<file path="src/rtl/serial_subtractor.sv">
// Purpose : bit-serial WIDTH-bit subtractor, d = a - b - bw (mod 2^WIDTH), LSB first.
// Latency : WIDTH+1 cycles from accepted start to done_out; one result per WIDTH+2 cycles.
// Backpressure: none; start_in is only sampled in IDLE and ignored while busy or done.
//
// Ports:
//   clk, rst_n             clock, asynchronous active-low reset
//   start_in               request, sampled only when idle
//   a_in, b_in, bw_in      minuend, subtrahend, borrow-in (captured on accepted start)
//   d_out, bw_out          registered difference and borrow-out, held until next done
//   busy_out               high while bits are being processed
//   done_out               one-cycle pulse marking d_out/bw_out valid
//   ovf_out                two's-complement overflow (only with SERIAL_SUBTRACTOR_OVF_EN)
//
// Optional feature macro: SERIAL_SUBTRACTOR_OVF_EN (adds ovf_out).
module serial_subtractor #(
  parameter int WIDTH = 4
) (
  input  logic             clk,
  input  logic             rst_n,
  input  logic             start_in,
  input  logic [WIDTH-1:0] a_in,
  input  logic [WIDTH-1:0] b_in,
  input  logic             bw_in,
  output logic [WIDTH-1:0] d_out,
  output logic             bw_out,
  output logic             busy_out,
`ifdef SERIAL_SUBTRACTOR_OVF_EN
  output logic             ovf_out,
`endif
  output logic             done_out
);

  localparam int CW = $clog2(WIDTH);
  localparam logic [CW-1:0] LAST = CW'(WIDTH - 1);

  typedef enum logic [1:0] {
    IDLE  = 2'd0,
    SHIFT = 2'd1,
    DONE  = 2'd2
  } state_e;

  state_e           state_q, state_d;
  logic [WIDTH-1:0] a_q, a_d;
  logic [WIDTH-1:0] b_q, b_d;
  logic             br_q, br_d;
  logic [CW-1:0]    cnt_q, cnt_d;
  logic [WIDTH-1:0] res_q, res_d;
  logic [WIDTH-1:0] dout_q, dout_d;
  logic             bwo_q, bwo_d;
`ifdef SERIAL_SUBTRACTOR_OVF_EN
  logic             ovf_q, ovf_d;
`endif

  // Single full-subtractor cell working on the current LSBs.
  logic bit_a, bit_b, diff_bit, borrow_bit;
  assign bit_a      = a_q[0];
  assign bit_b      = b_q[0];
  assign diff_bit   = bit_a ^ bit_b ^ br_q;
  assign borrow_bit = (~bit_a & bit_b) | (~(bit_a ^ bit_b) & br_q);

  always_comb begin
    state_d = state_q;
    a_d     = a_q;
    b_d     = b_q;
    br_d    = br_q;
    cnt_d   = cnt_q;
    res_d   = res_q;
    dout_d  = dout_q;
    bwo_d   = bwo_q;
`ifdef SERIAL_SUBTRACTOR_OVF_EN
    ovf_d   = ovf_q;
`endif
    case (state_q)
      IDLE: begin
        if (start_in) begin
          a_d     = a_in;
          b_d     = b_in;
          br_d    = bw_in;
          cnt_d   = '0;
          res_d   = '0;
          state_d = SHIFT;
        end
      end
      SHIFT: begin
        // Difference bits enter at the MSB so that after WIDTH shifts bit 0 lands at res[0].
        res_d = {diff_bit, res_q[WIDTH-1:1]};
        a_d   = a_q >> 1;
        b_d   = b_q >> 1;
        br_d  = borrow_bit;
        cnt_d = cnt_q + 1'b1;
        if (cnt_q == LAST) begin
          state_d = DONE;
          cnt_d   = '0;
          dout_d  = {diff_bit, res_q[WIDTH-1:1]};
          bwo_d   = borrow_bit;
`ifdef SERIAL_SUBTRACTOR_OVF_EN
          // On the final bit br_q is the borrow into the MSB, borrow_bit the borrow out.
          ovf_d   = br_q ^ borrow_bit;
`endif
        end
      end
      DONE: begin
        state_d = IDLE;
      end
      default: begin
        state_d = IDLE;
      end
    endcase
  end

  always_ff @(posedge clk or negedge rst_n) begin
    if (!rst_n) begin
      state_q <= IDLE;
      a_q     <= '0;
      b_q     <= '0;
      br_q    <= 1'b0;
      cnt_q   <= '0;
      res_q   <= '0;
      dout_q  <= '0;
      bwo_q   <= 1'b0;
`ifdef SERIAL_SUBTRACTOR_OVF_EN
      ovf_q   <= 1'b0;
`endif
    end else begin
      state_q <= state_d;
      a_q     <= a_d;
      b_q     <= b_d;
      br_q    <= br_d;
      cnt_q   <= cnt_d;
      res_q   <= res_d;
      dout_q  <= dout_d;
      bwo_q   <= bwo_d;
`ifdef SERIAL_SUBTRACTOR_OVF_EN
      ovf_q   <= ovf_d;
`endif
    end
  end

  assign d_out    = dout_q;
  assign bw_out   = bwo_q;
  assign busy_out = (state_q == SHIFT);
  assign done_out = (state_q == DONE);
`ifdef SERIAL_SUBTRACTOR_OVF_EN
  assign ovf_out  = ovf_q;
`endif

endmodule
</file>
<file path="config.mk">
export PLATFORM = ihp-sg13g2
export DESIGN_NAME = serial_subtractor
export DESIGN_NICKNAME = d
export VERILOG_FILES = /design/src/rtl/serial_subtractor.sv
export SDC_FILE = /design/constraint.sdc
export NUM_CORES = 1
export LEC_CHECK = 0
export BUFFER_PORTS_ARGS = -buffer_cell sg13g2_buf_4
export CORE_MARGIN = 17
export CORE_UTILIZATION = 30
export CTS_BUF_LIST = sg13g2_buf_4 sg13g2_buf_8
export CTS_CLUSTER_SIZE = 5
export DETAILED_ROUTE_END_ITERATION = 8
export GPL_ROUTABILITY_DRIVEN = 0
export GPL_TIMING_DRIVEN = 0
export SKIP_CTS_REPAIR_TIMING = 1
export SKIP_LAST_GASP = 1
export SYNTH_ARGS = -nofsm -noshare
export SYNTH_HDL_FRONTEND = slang
export SYNTH_SLANG_ARGS = --single-unit
</file>
<file path="constraint.sdc">
create_clock -name clk -period 2.1 [get_ports clk]
set_input_delay 0.105 -clock clk [delete_from_list [all_inputs] [get_ports clk]]
set_output_delay 0.105 -clock clk [all_outputs]
set_load 0.01 [all_outputs]
</file>
==> results by group, run 1 <==
CTS
  – Clock Latency Late Sink: 190 ps
  – Number of H-tree levels: 2
  – Num CTS Buffers: 5
  – CTS tree: built
  – Clock-pin slew on the worst setup and hold paths: 40 ps
  – Clock Path Buffers: 2
  – CTS Sinks: 21
  – CTS Root Cell: buf_4

Power and ir drop
  – P_sw: 0.386 mW
  – Gate power share: 29.8%
  – Pint: 1.10 mW
  – Pleak: 220 nW
  – Clk pwr share: 12.2%
  – Maximum vdd drop: 0.00612 V
  – Pwr Density: 689 nW/um^2
  – Share of power burned in registers: 58.1%
  – Sw frac: 26.0%

STA
  – Final worst slack: 862 ps
  – Layout Skew: 3.53 ps
  – Relative slew margins: 89.9%
  – Slew Viols, Final: 0
  – Max-fanout violation count: 0
  – Final-report hold violation count: 0
  – Unrepaired setup endpoints after global routing: false
  – Crit path time final: 1240 ps
  – Tightest Pin Transition: 254 ps
  – Final setup viols: 0
  – Max Freq: 0.808 GHz
  – Tcrit/Tclk final: 58.9%
  – Total negative setup slack: 0 ps

Critical path
  – Critical Path RT: 2000 ps
  – Arrival @ worst endpoint: 1130 ps
  – Crit-path slowest cell: nand2b_2
  – Flop-to-flop setup slack: 990 ps
  – Max Fanout on Critical Path: 8
  – CP cell instances: buf_8 -> buf_1 -> nand2b_2 -> inv_1 -> buf_4
  – Worst r2r src: state_q[1]
  – CP startpoint: state_q[1]
  – CP Capture Type: primary output
  – Delay of the slowest critical-path stage: 200 ps
  – Critical path class: register to primary output
  – CP Launch Type: register

Hold path
  – Hold Crit Class: input port to register
  – Hold_sp: bw_in

Floorplan
  – Ports: 19
  – Full die area: 12200 sq um
  – Die width: 110 um
  – Tap Cells: 0
  – FP Rows: 19
  – Core box area: 5450 sq um
  – Starting density of the core: 32.1%
  – Die height: 110 um

Routing
  – Via Count: 754
  – Uppermost routed layer: Metal4
  – Metal4 WL: 5 um
  – Metal2 WL: 1.66 mm
  – Detailed-route DRC error count: 0
  – DRT Wirelength: 3.15 mm
  – DR iter-0 viols: 63
  – Vias/cell: 6.03
  – Detailed-route wire length per cell: 25.2 um
  – Metal3 routed WL: 1.49 mm
  – Drt pass-1 iters: 2
  – DRT antenna net count: 0

Placement
  – Hpwl dp: 2.42 mm
  – Port bufs: 18
  – Setup Slack @ Placement: 987 ps
  – Post-DP Area: 2060 sq um

GRT
  – Vias in the first global route: 797
  – Initial antenna violation count: 0
  – Gr usage total: 3.84%
  – Total grt overflow: 0
  – First-pass GRT wire length: 5.11 mm
  – Pin count of the biggest net entering global routing: 9

Synth
  – Largest family of logic cells by synthesized area: compound AO/OA/AOI/OAI gates
  – Synthesized flop and latch total: 21
  – Area fraction in compound gates after synthesis: 21.6%
  – Synth Area per Inst: 19.0 sq um
  – Post-synthesis mux area share: 5.18%
  – Syn_nets: 104
  – Area contributors post-synth: dfrbpq_1 (59%), o21ai_1 (10%), a22oi_1 (8.7%)
  – Synthesized instance count: 92
  – Simple-Gate Fraction of Synth Area: 7.77%
  – Register area share after synthesis: 58.8%
  – Yosys top cell area share: 58.8%
  – Yosys top cell by area: dfrbpq_1
  – Unique masters post-synth: 22
  – Yosys warns: 1
  – Mapped cell area: 1750 sq um
  – Post-synthesis xor/xnor area fraction: 1.66%

Finish
  – # fillers: 336
  – Register area: 1030 sq um
  – Layout cell share with drive strength beyond 1: 22.4%
  – ANT cells: 0
  – Syn-to-layout area delta: 22.9%
  – Final non-filler cell area: 2150 sq um
  – Nets: 136
  – Area of the multi-input gates: 635 sq um

Outcome
  – Status: complete, no violations

Run
  – Max-Cap Viols: 0
==> layout by cell type (no fill, tap or decap) <==
master    netlist  layout
inv_1           7      10
nor2_1          3       3
a21oi_1         2       2
or2_1           2       2
nand2_1         3       3
nand2b_1        1       1
o21ai_1        20      20
nand2b_2        1       1
mux2_1          5       5
nor2b_1         1       1
nor2b_2         1       1
xnor2_1         2       2
nor3_1          1       1
a21o_1          1       1
or2_2           1       1
buf_4           0      23
and2_1          1       1
dfrbpq_1       21      21
inv_4           1       1
a221oi_1        1       1
buf_1           2       9
a22oi_1        14      14
buf_8           1       1
==> flip-flops by register name, summed over array words and instances, names as in the netlist <==
register	cells
cnt_q	2
d_out	4
b_q	4
bw_out	1
br_q	1
state_q	2
a_q	4
res_q	3
==> cell usage after synthesis, drive strengths merged <==
cell type and number:
a21o 1, a21oi 2, a221oi 1, a22oi 14, and2 1, buf 3
dfrbpq 21, inv 8, mux2 5, nand2 3, nand2b 2, nor2 3
nor2b 2, nor3 1, o21ai 20, or2 3, xnor2 2
==> metal layers <==
| layer | global-route usage [%] | vias to the layer above |
|---|---|---|
| Metal5 | 0 | - |
| Metal4 | 0 | 0 |
| Metal3 | 6.31 | 4 |
| Metal2 | 9.42 | 336 |
| Metal1 | - | 414 |
==> stage by stage <==
| stage | util, % | hold slack, ps | total power [mW] | std cells |
|---|---|---|---|---|
| after global routing | 39.5 | 117 | 1.56 | 125 |
| after floorplan | - | 202 | 1.13 | 92 |
| after global placement | 36.9 | 285 | 1.28 | 110 |
| after CTS | 39.5 | 113 | 1.49 | 125 |
| after detailed placement | 37.9 | 288 | 1.31 | 117 |
| final | 39.5 | 124 | 1.48 | 125 |
==> critical path, delay by kind of cell (launching register included) <==
family | cells | cell delay (ps)
buffers and inverters | 4 | 560
and+or+nand+nor | 1 | 200
DFF | 1 | 190
==> power groups by stage <==
stage               Sequential (mW)  Clock, mW  Combinational [mW]
CTS                           0.862      0.186               0.445
detailed placement            0.868          0               0.442
global route                  0.879      0.199               0.487
finish                        0.861      0.180               0.441
floorplan                     0.854          0               0.275
global placement              0.860          0               0.418
==> cell families after synthesis <==
group,count (synthesis)
compound gates,38
xor+xnor,2
buf+inv,11
flops,21
mux,5
simple gates,15
==> area by class of cell <==
cell class              instances  share of cell area (%)
flip-flops and latches         21                    47.8
multi-input cells              60                    29.5
repair buffers                 25                    14.5
clock buffers                   5                    3.37
inverters                       8                    2.28
plain buffers                   3                    1.77
clock inverters                 3                   0.759
==> final timing paths <==
kind / to / cells after the start
worst min register to register: d_out[3] / 2
min in group asynchronous: b_q[1] / 2
worst max register to register: d_out[0] / 6
max in group asynchronous: a_q[0] / 3
worst min-delay path: br_q / 3
worst max-delay path: busy_out / 5
No activity file was read; power rests on OpenSTA's default activity.
==> run 2, diff against run 1 <==
clock period = 1.1 ns   (was 2.1 ns; I/O delays follow)
==> run 2 against run 1 <==
Against the previous run: power increased by 93%; clock skew down 0.89 ps; critical path type is now register to register; non-clock buffer count up 2; count of clock-buffer cells in the layout did not move; setup slack got worse by 800 ps; utilization up 0.33 points; global-route usage unchanged; register-to-register slack worse by 930 ps; die area unchanged; critical path depth rose by 1; clock power grew 90%; via count increased by 2.5%.
==> results by group, run 2 (synthesized netlist as in run 1, its figures left out) <==
Placement
  – Hpwl dp: 2.42 mm (unchanged)
  – Port bufs: 18 (unchanged)
  – Placed cells: 117 (unchanged)

Critical path
  – Arrival @ worst endpoint: 1110 ps (-20 ps)
  – Crit-path slowest cell: dfrbpq_1
  – CP Capture Type: register
  – CP Launch Type: register
  – Delay of the slowest critical-path stage: 190 ps (about the same)
  – Critical Path RT: 1170 ps (-830 ps)
  – Worst path buffer plus inverter count: 3 (-1)
  – Critical path's top delay family: simple AND/OR/NAND/NOR gates
  – Max Fanout on Critical Path: 8 (unchanged)
  – Critical path class: register to register
  – CP cell instances: buf_8 -> buf_2 -> nand2b_2 -> or2_2 -> inv_4 -> mux2_1

Finish
  – Final Instance Count excl. Fillers: 127 (+1.6%)
  – Layout cell share with drive strength beyond 1: 23.6% (+1.2 points)
  – Commonest non-fill, non-tap cell in the layout: buf_4
  – Nets: 138 (+1.5%)
  – ANT cells: 0 (unchanged)
  – Syn-to-layout area delta: 23.9%
  – Most frequent cells in the layout: buf_4 (23), dfrbpq_1 (21), o21ai_1 (20)

STA
  – Final-report hold violation count: 0 (unchanged)
  – Tcrit/Tclk final: 94.7%
  – Tightest Pin Transition: 261 ps (+7.09 ps)
  – Slew Viols, Final: 0 (unchanged)
  – Crit path time final: 1040 ps
  – Final setup viols: 0 (unchanged)
  – Max Freq: 0.960 GHz
  – Relative slew margins: 89.6% (-0.28 points)
  – Layout Skew: 2.65 ps (-0.886 ps)
  – Max-fanout violation count: 0 (unchanged)

Floorplan
  – Tap Cells: 0 (unchanged)
  – Die height: 110 um (unchanged)
  – Core box area: 5450 sq um (unchanged)
  – FP Rows: 19 (unchanged)
  – Ports: 19 (unchanged)
  – Full die area: 12200 sq um (unchanged)
  – Starting density of the core: 32.1% (unchanged)
  – Die width: 110 um (unchanged)

CTS
  – CTS Sinks: 21 (unchanged)
  – Clock Path Buffers: 2 (unchanged)
  – Number of H-tree levels: 2 (unchanged)
  – Clock-pin slew on the worst setup and hold paths: 40 ps (about the same)
  – Clock Latency Late Sink: 190 ps (about the same)
  – CTS Root Cell: buf_4
  – CTS tree: built
  – Num CTS Buffers: 5 (unchanged)

Hold path
  – Hold Crit Class: input port to register

Power and ir drop
  – Pwr Density: 1320 nW/um^2 (+91%)
  – Sw frac: 26.1% (+0.10 points)
  – Pleak: 218 nW (-0.55%)
  – P_sw: 0.746 mW (+93%)
  – Total Power: 2.86 mW (+93%)
  – Clk pwr share: 12.0% (-0.2 points)
  – Pint: 2.11 mW (+92%)
  – Maximum vdd drop: 0.0133 V (+120%)
  – Gate power share: 30.4% (+0.6 points)
  – Share of power burned in registers: 57.6% (-0.5 points)

Routing
  – Via Count: 773 (+2.5%)
  – Vias/cell: 6.09 (+0.91%)
  – DR iter-0 viols: 53 (-16%)
  – Detailed-route DRC error count: 0 (unchanged)
  – Drt pass-1 iters: 4 (+2)
  – DRT antenna net count: 0 (unchanged)
  – DRT Wirelength: 3.17 mm (+0.76%)
  – Detailed-route wire length per cell: 25.0 um (-0.82%)

Outcome
  – Status: complete, no violations

GRT
  – Gr usage total: 3.84% (unchanged)
  – Initial antenna violation count: 0 (unchanged)
  – Vias in the first global route: 797 (unchanged)
  – First-pass GRT wire length: 5.11 mm (unchanged)
  – Total grt overflow: 0 (unchanged)
  – Pin count of the biggest net entering global routing: 9 (unchanged)

Run
  – Max-Cap Viols: 0 (unchanged)
-- run 2: routing by layer --
layer	track usage, %	wire length [um]	part of all wire, %	up-vias
Metal1	-	-	-	418
Metal2	9.42	1650	52	347
Metal3	6.31	1500	47	8
Metal4	0	21	0.66	0
Metal5	0	0	0	-
-- run 2: cell type report --
type                    count  area (sq um)
fillers                   336          3280
flip-flops and latches     21          1030
multi-input cells          60           635
repair buffers             27           328
clock buffers               5          72.6
inverters                   8          50.8
plain buffers               3          38.1
clock inverters             3          16.3
-- run 2: power groups by stage --
stage	sequential, mW	clock (mW)	combinational, mW
5_1_grt	1.68	0.380	0.956
6_report	1.65	0.342	0.869
3_5_place_dp	1.66	0	0.844
3_3_place_gp	1.64	0	0.798
4_1_cts	1.65	0.356	0.849
2_1_floorplan	1.63	0	0.525
-- run 2: through the flow --
step | util, % | area (sq um) | setup WS (ps) | TNS, ps | hold WS [ps]
after global routing | 39.8 | 2170 | -3.39 | -3.66 | 67.4
final | 39.8 | 2170 | 58.0 | 0 | 71.5
after floorplan | - | 1750 | 236 | 0 | 152
after global placement | 36.9 | 2010 | 179 | 0 | 261
after detailed placement | 37.9 | 2060 | -13.4 | -17.1 | 272
after CTS | 39.5 | 2150 | -100 | -144 | 62.7
-- run 2: worst min-delay path, cell delays in order --
cell,delay (ps)
buf_4,60
a22oi_1,60
o21ai_1,60
-- run 2: path summary, 6_finish.rpt --
kind                                 start  endpoint  slack (ps)  cells after the start
worst min register to register    d_out[3]  d_out[3]         300                      2
worst min-delay path               a_in[1]    a_q[1]          70                      3
worst max-delay path            state_q[1]  d_out[0]          60                      6
max in group asynchronous            rst_n    a_q[0]         540                      3
worst max register to register  state_q[1]  d_out[0]          60                      6
min in group asynchronous            rst_n    b_q[1]         270                      2
==> run 3, diff against run 2 <==
CORE_ASPECT_RATIO = 1.25   (was not set)
==> run 3 against run 2 <==
Against the previous run: global-route usage rose by 0.12 points; non-clock buffer count rose by 2; utilization fell by 1.0 points; cell count rose by 1.6%; setup slack improved by 23 ps; sequential power barely moved; via count rose by 3.1%; cell area rose by 0.67%; maximum frequency rose by 2.2%; largest power group unchanged.
==> results by group, run 3 (synthesized netlist as in run 1, its figures left out) <==
Outcome
  – Status: complete, no violations

Power and ir drop
  – Pleak: 228 nW (+4.5%)
  – Pwr Density: 1330 nW/um^2 (+0.73%)
  – Maximum vdd drop: 0.00721 V (-46%)

CTS
  – CTS Root Cell: buf_4
  – Number of H-tree levels: 2 (unchanged)
  – Clock Path Buffers: 2 (unchanged)
  – CTS tree: built
  – CTS Sinks: 21 (unchanged)
  – Clock-pin slew on the worst setup and hold paths: 40 ps (about the same)
  – Clock Latency Late Sink: 190 ps (about the same)
  – Num CTS Buffers: 5 (unchanged)

Routing
  – Vias/cell: 6.18 (+1.5%)
  – DR iter-0 viols: 38 (-28%)
  – Via Count: 797 (+3.1%)
  – DRT antenna net count: 0 (unchanged)
  – Detailed-route wire length per cell: 26.2 um (+4.8%)
  – Drt pass-1 iters: 6 (+2)
  – Detailed-route DRC error count: 0 (unchanged)
  – DRT Wirelength: 3.38 mm (+6.4%)

Finish
  – Final Util: 38.8% (-1.0 points)
  – # fillers: 355 (+5.7%)
  – Syn-to-layout area delta: 24.8%
  – Most frequent cells in the layout: buf_4 (23), dfrbpq_1 (21), o21ai_1 (20)
  – ANT cells: 0 (unchanged)
  – Layout cell share with drive strength beyond 1: 23.3% (-0.37 points)
  – Nets: 140 (+1.4%)
  – Commonest non-fill, non-tap cell in the layout: buf_4
  – Final Instance Count excl. Fillers: 129 (+1.6%)

STA
  – Unrepaired setup endpoints after global routing: false
  – Tightest Pin Transition: 245 ps (-15.7 ps)
  – Relative slew margins: 90.2% (+0.63 points)
  – Hold Slack: 67.6 ps (-3.95 ps)
  – Tcrit/Tclk final: 92.7% (-2.1 points)
  – Final-report hold violation count: 0 (unchanged)
  – Final setup viols: 0 (unchanged)
  – Max Freq: 0.981 GHz (+2.2%)
  – Slew Viols, Final: 0 (unchanged)
  – Total negative setup slack: 0 ps (unchanged)
  – Crit path time final: 1020 ps (-22.6 ps)
  – Layout Skew: 2.41 ps (-0.237 ps)
  – Max-fanout violation count: 0 (unchanged)

GRT
  – GR Util Metal4: 0% (unchanged)
  – Gr busiest metal: Metal2
  – Gr usage total: 3.96% (+0.12 points)
  – Vias in the first global route: 789 (-1.0%)
  – Total grt overflow: 0 (unchanged)
  – Initial antenna violation count: 0 (unchanged)
  – First-pass GRT wire length: 5.13 mm (+0.41%)
  – GR Util Metal3: 5.48% (-0.83 points)
  – Metal2 global-route usage: 11.3% (+1.8 points)
  – Pin count of the biggest net entering global routing: 9 (unchanged)

Floorplan
  – Core box area: 5630 sq um (+3.3%)
  – Die width: 102 um (-7.3%)
  – Die height: 119 um (+8.2%)
  – Ports: 19 (unchanged)
  – FP Rows: 22 (+3)
  – Full die area: 12200 sq um (+0.27%)
  – Starting density of the core: 31.1% (-1.0 points)
  – Tap Cells: 0 (unchanged)

Critical path
  – CP Capture Type: register
  – Critical path class: register to register
  – Arrival @ worst endpoint: 1100 ps (about the same)
  – Max Fanout on Critical Path: 8 (unchanged)
  – Critical Path RT: 1180 ps (about the same)
  – CP Launch Type: register

Placement
  – Port bufs: 18 (unchanged)
  – Hpwl dp: 2.55 mm (+5.4%)
  – Placed cells: 117 (unchanged)

Hold path
  – Hold Crit Class: input port to register

Run
  – Max-Cap Viols: 0 (unchanged)
==> run 3: cell types whose count changed in the layout (fill, tap and decap cells not counted) <==
| cell | delta |
|---|---|
| buf_1 | +2 |
==> run 3: cell type report <==
| class | count | area, sq um | share of cell area, % |
|---|---|---|---|
| Clock buffer | 5 | 72.6 | 3.32 |
| Buffer | 3 | 38.1 | 1.74 |
| Multi-Input combinational cell | 60 | 635 | 29.1 |
| Inverter | 8 | 50.8 | 2.33 |
| Timing Repair Buffer | 29 | 343 | 15.7 |
| Clock inverter | 3 | 16.3 | 0.748 |
| Sequential cell | 21 | 1030 | 47.1 |
==> run 3: worst paths after layout <==
kind	cells past startpoint	start	endpoint	slack [ps]
setup / recovery	6	state_q[1]	d_out[0]	80
hold / removal	3	a_in[1]	a_q[1]	70
setup reg to reg	6	state_q[1]	d_out[0]	80
hold reg to reg	2	res_q[1]	res_q[1]	300
max in group asynchronous	3	rst_n	d_out[1]	550
min in group asynchronous	2	rst_n	res_q[3]	240
==> run 3: where the power goes <==
group | switching (mW) | total, mW | internal [mW]
Sequential | 0.154 | 1.64 | 1.49
Clock | 0.177 | 0.352 | 0.176
Combinational | 0.443 | 0.900 | 0.457
==> run 3: worst max-delay path, cell delays in order, from the launching register on <==
cell	delay (ps)
dfrbpq_1	190
buf_8	80
buf_2	110
nand2b_2	150
or2_2	190
inv_4	40
mux2_1	150
==> run 3: layer usage <==
layer / wire, um / part of all wire, %
Metal2: 1930 / 57
Metal3: 1390 / 41
Metal5: 0 / 0
Metal4: 60 / 1.8
==> run 3: stage by stage <==
stage,total power [mW],instance area [sq um],setup WS (ps)
after detailed placement,2.51,2060,0.904
after global routing,3.05,2180,31.7
after global placement,2.44,2010,172
after CTS,2.87,2150,-86.3
final,2.90,2180,80.6
after floorplan,2.16,1750,236
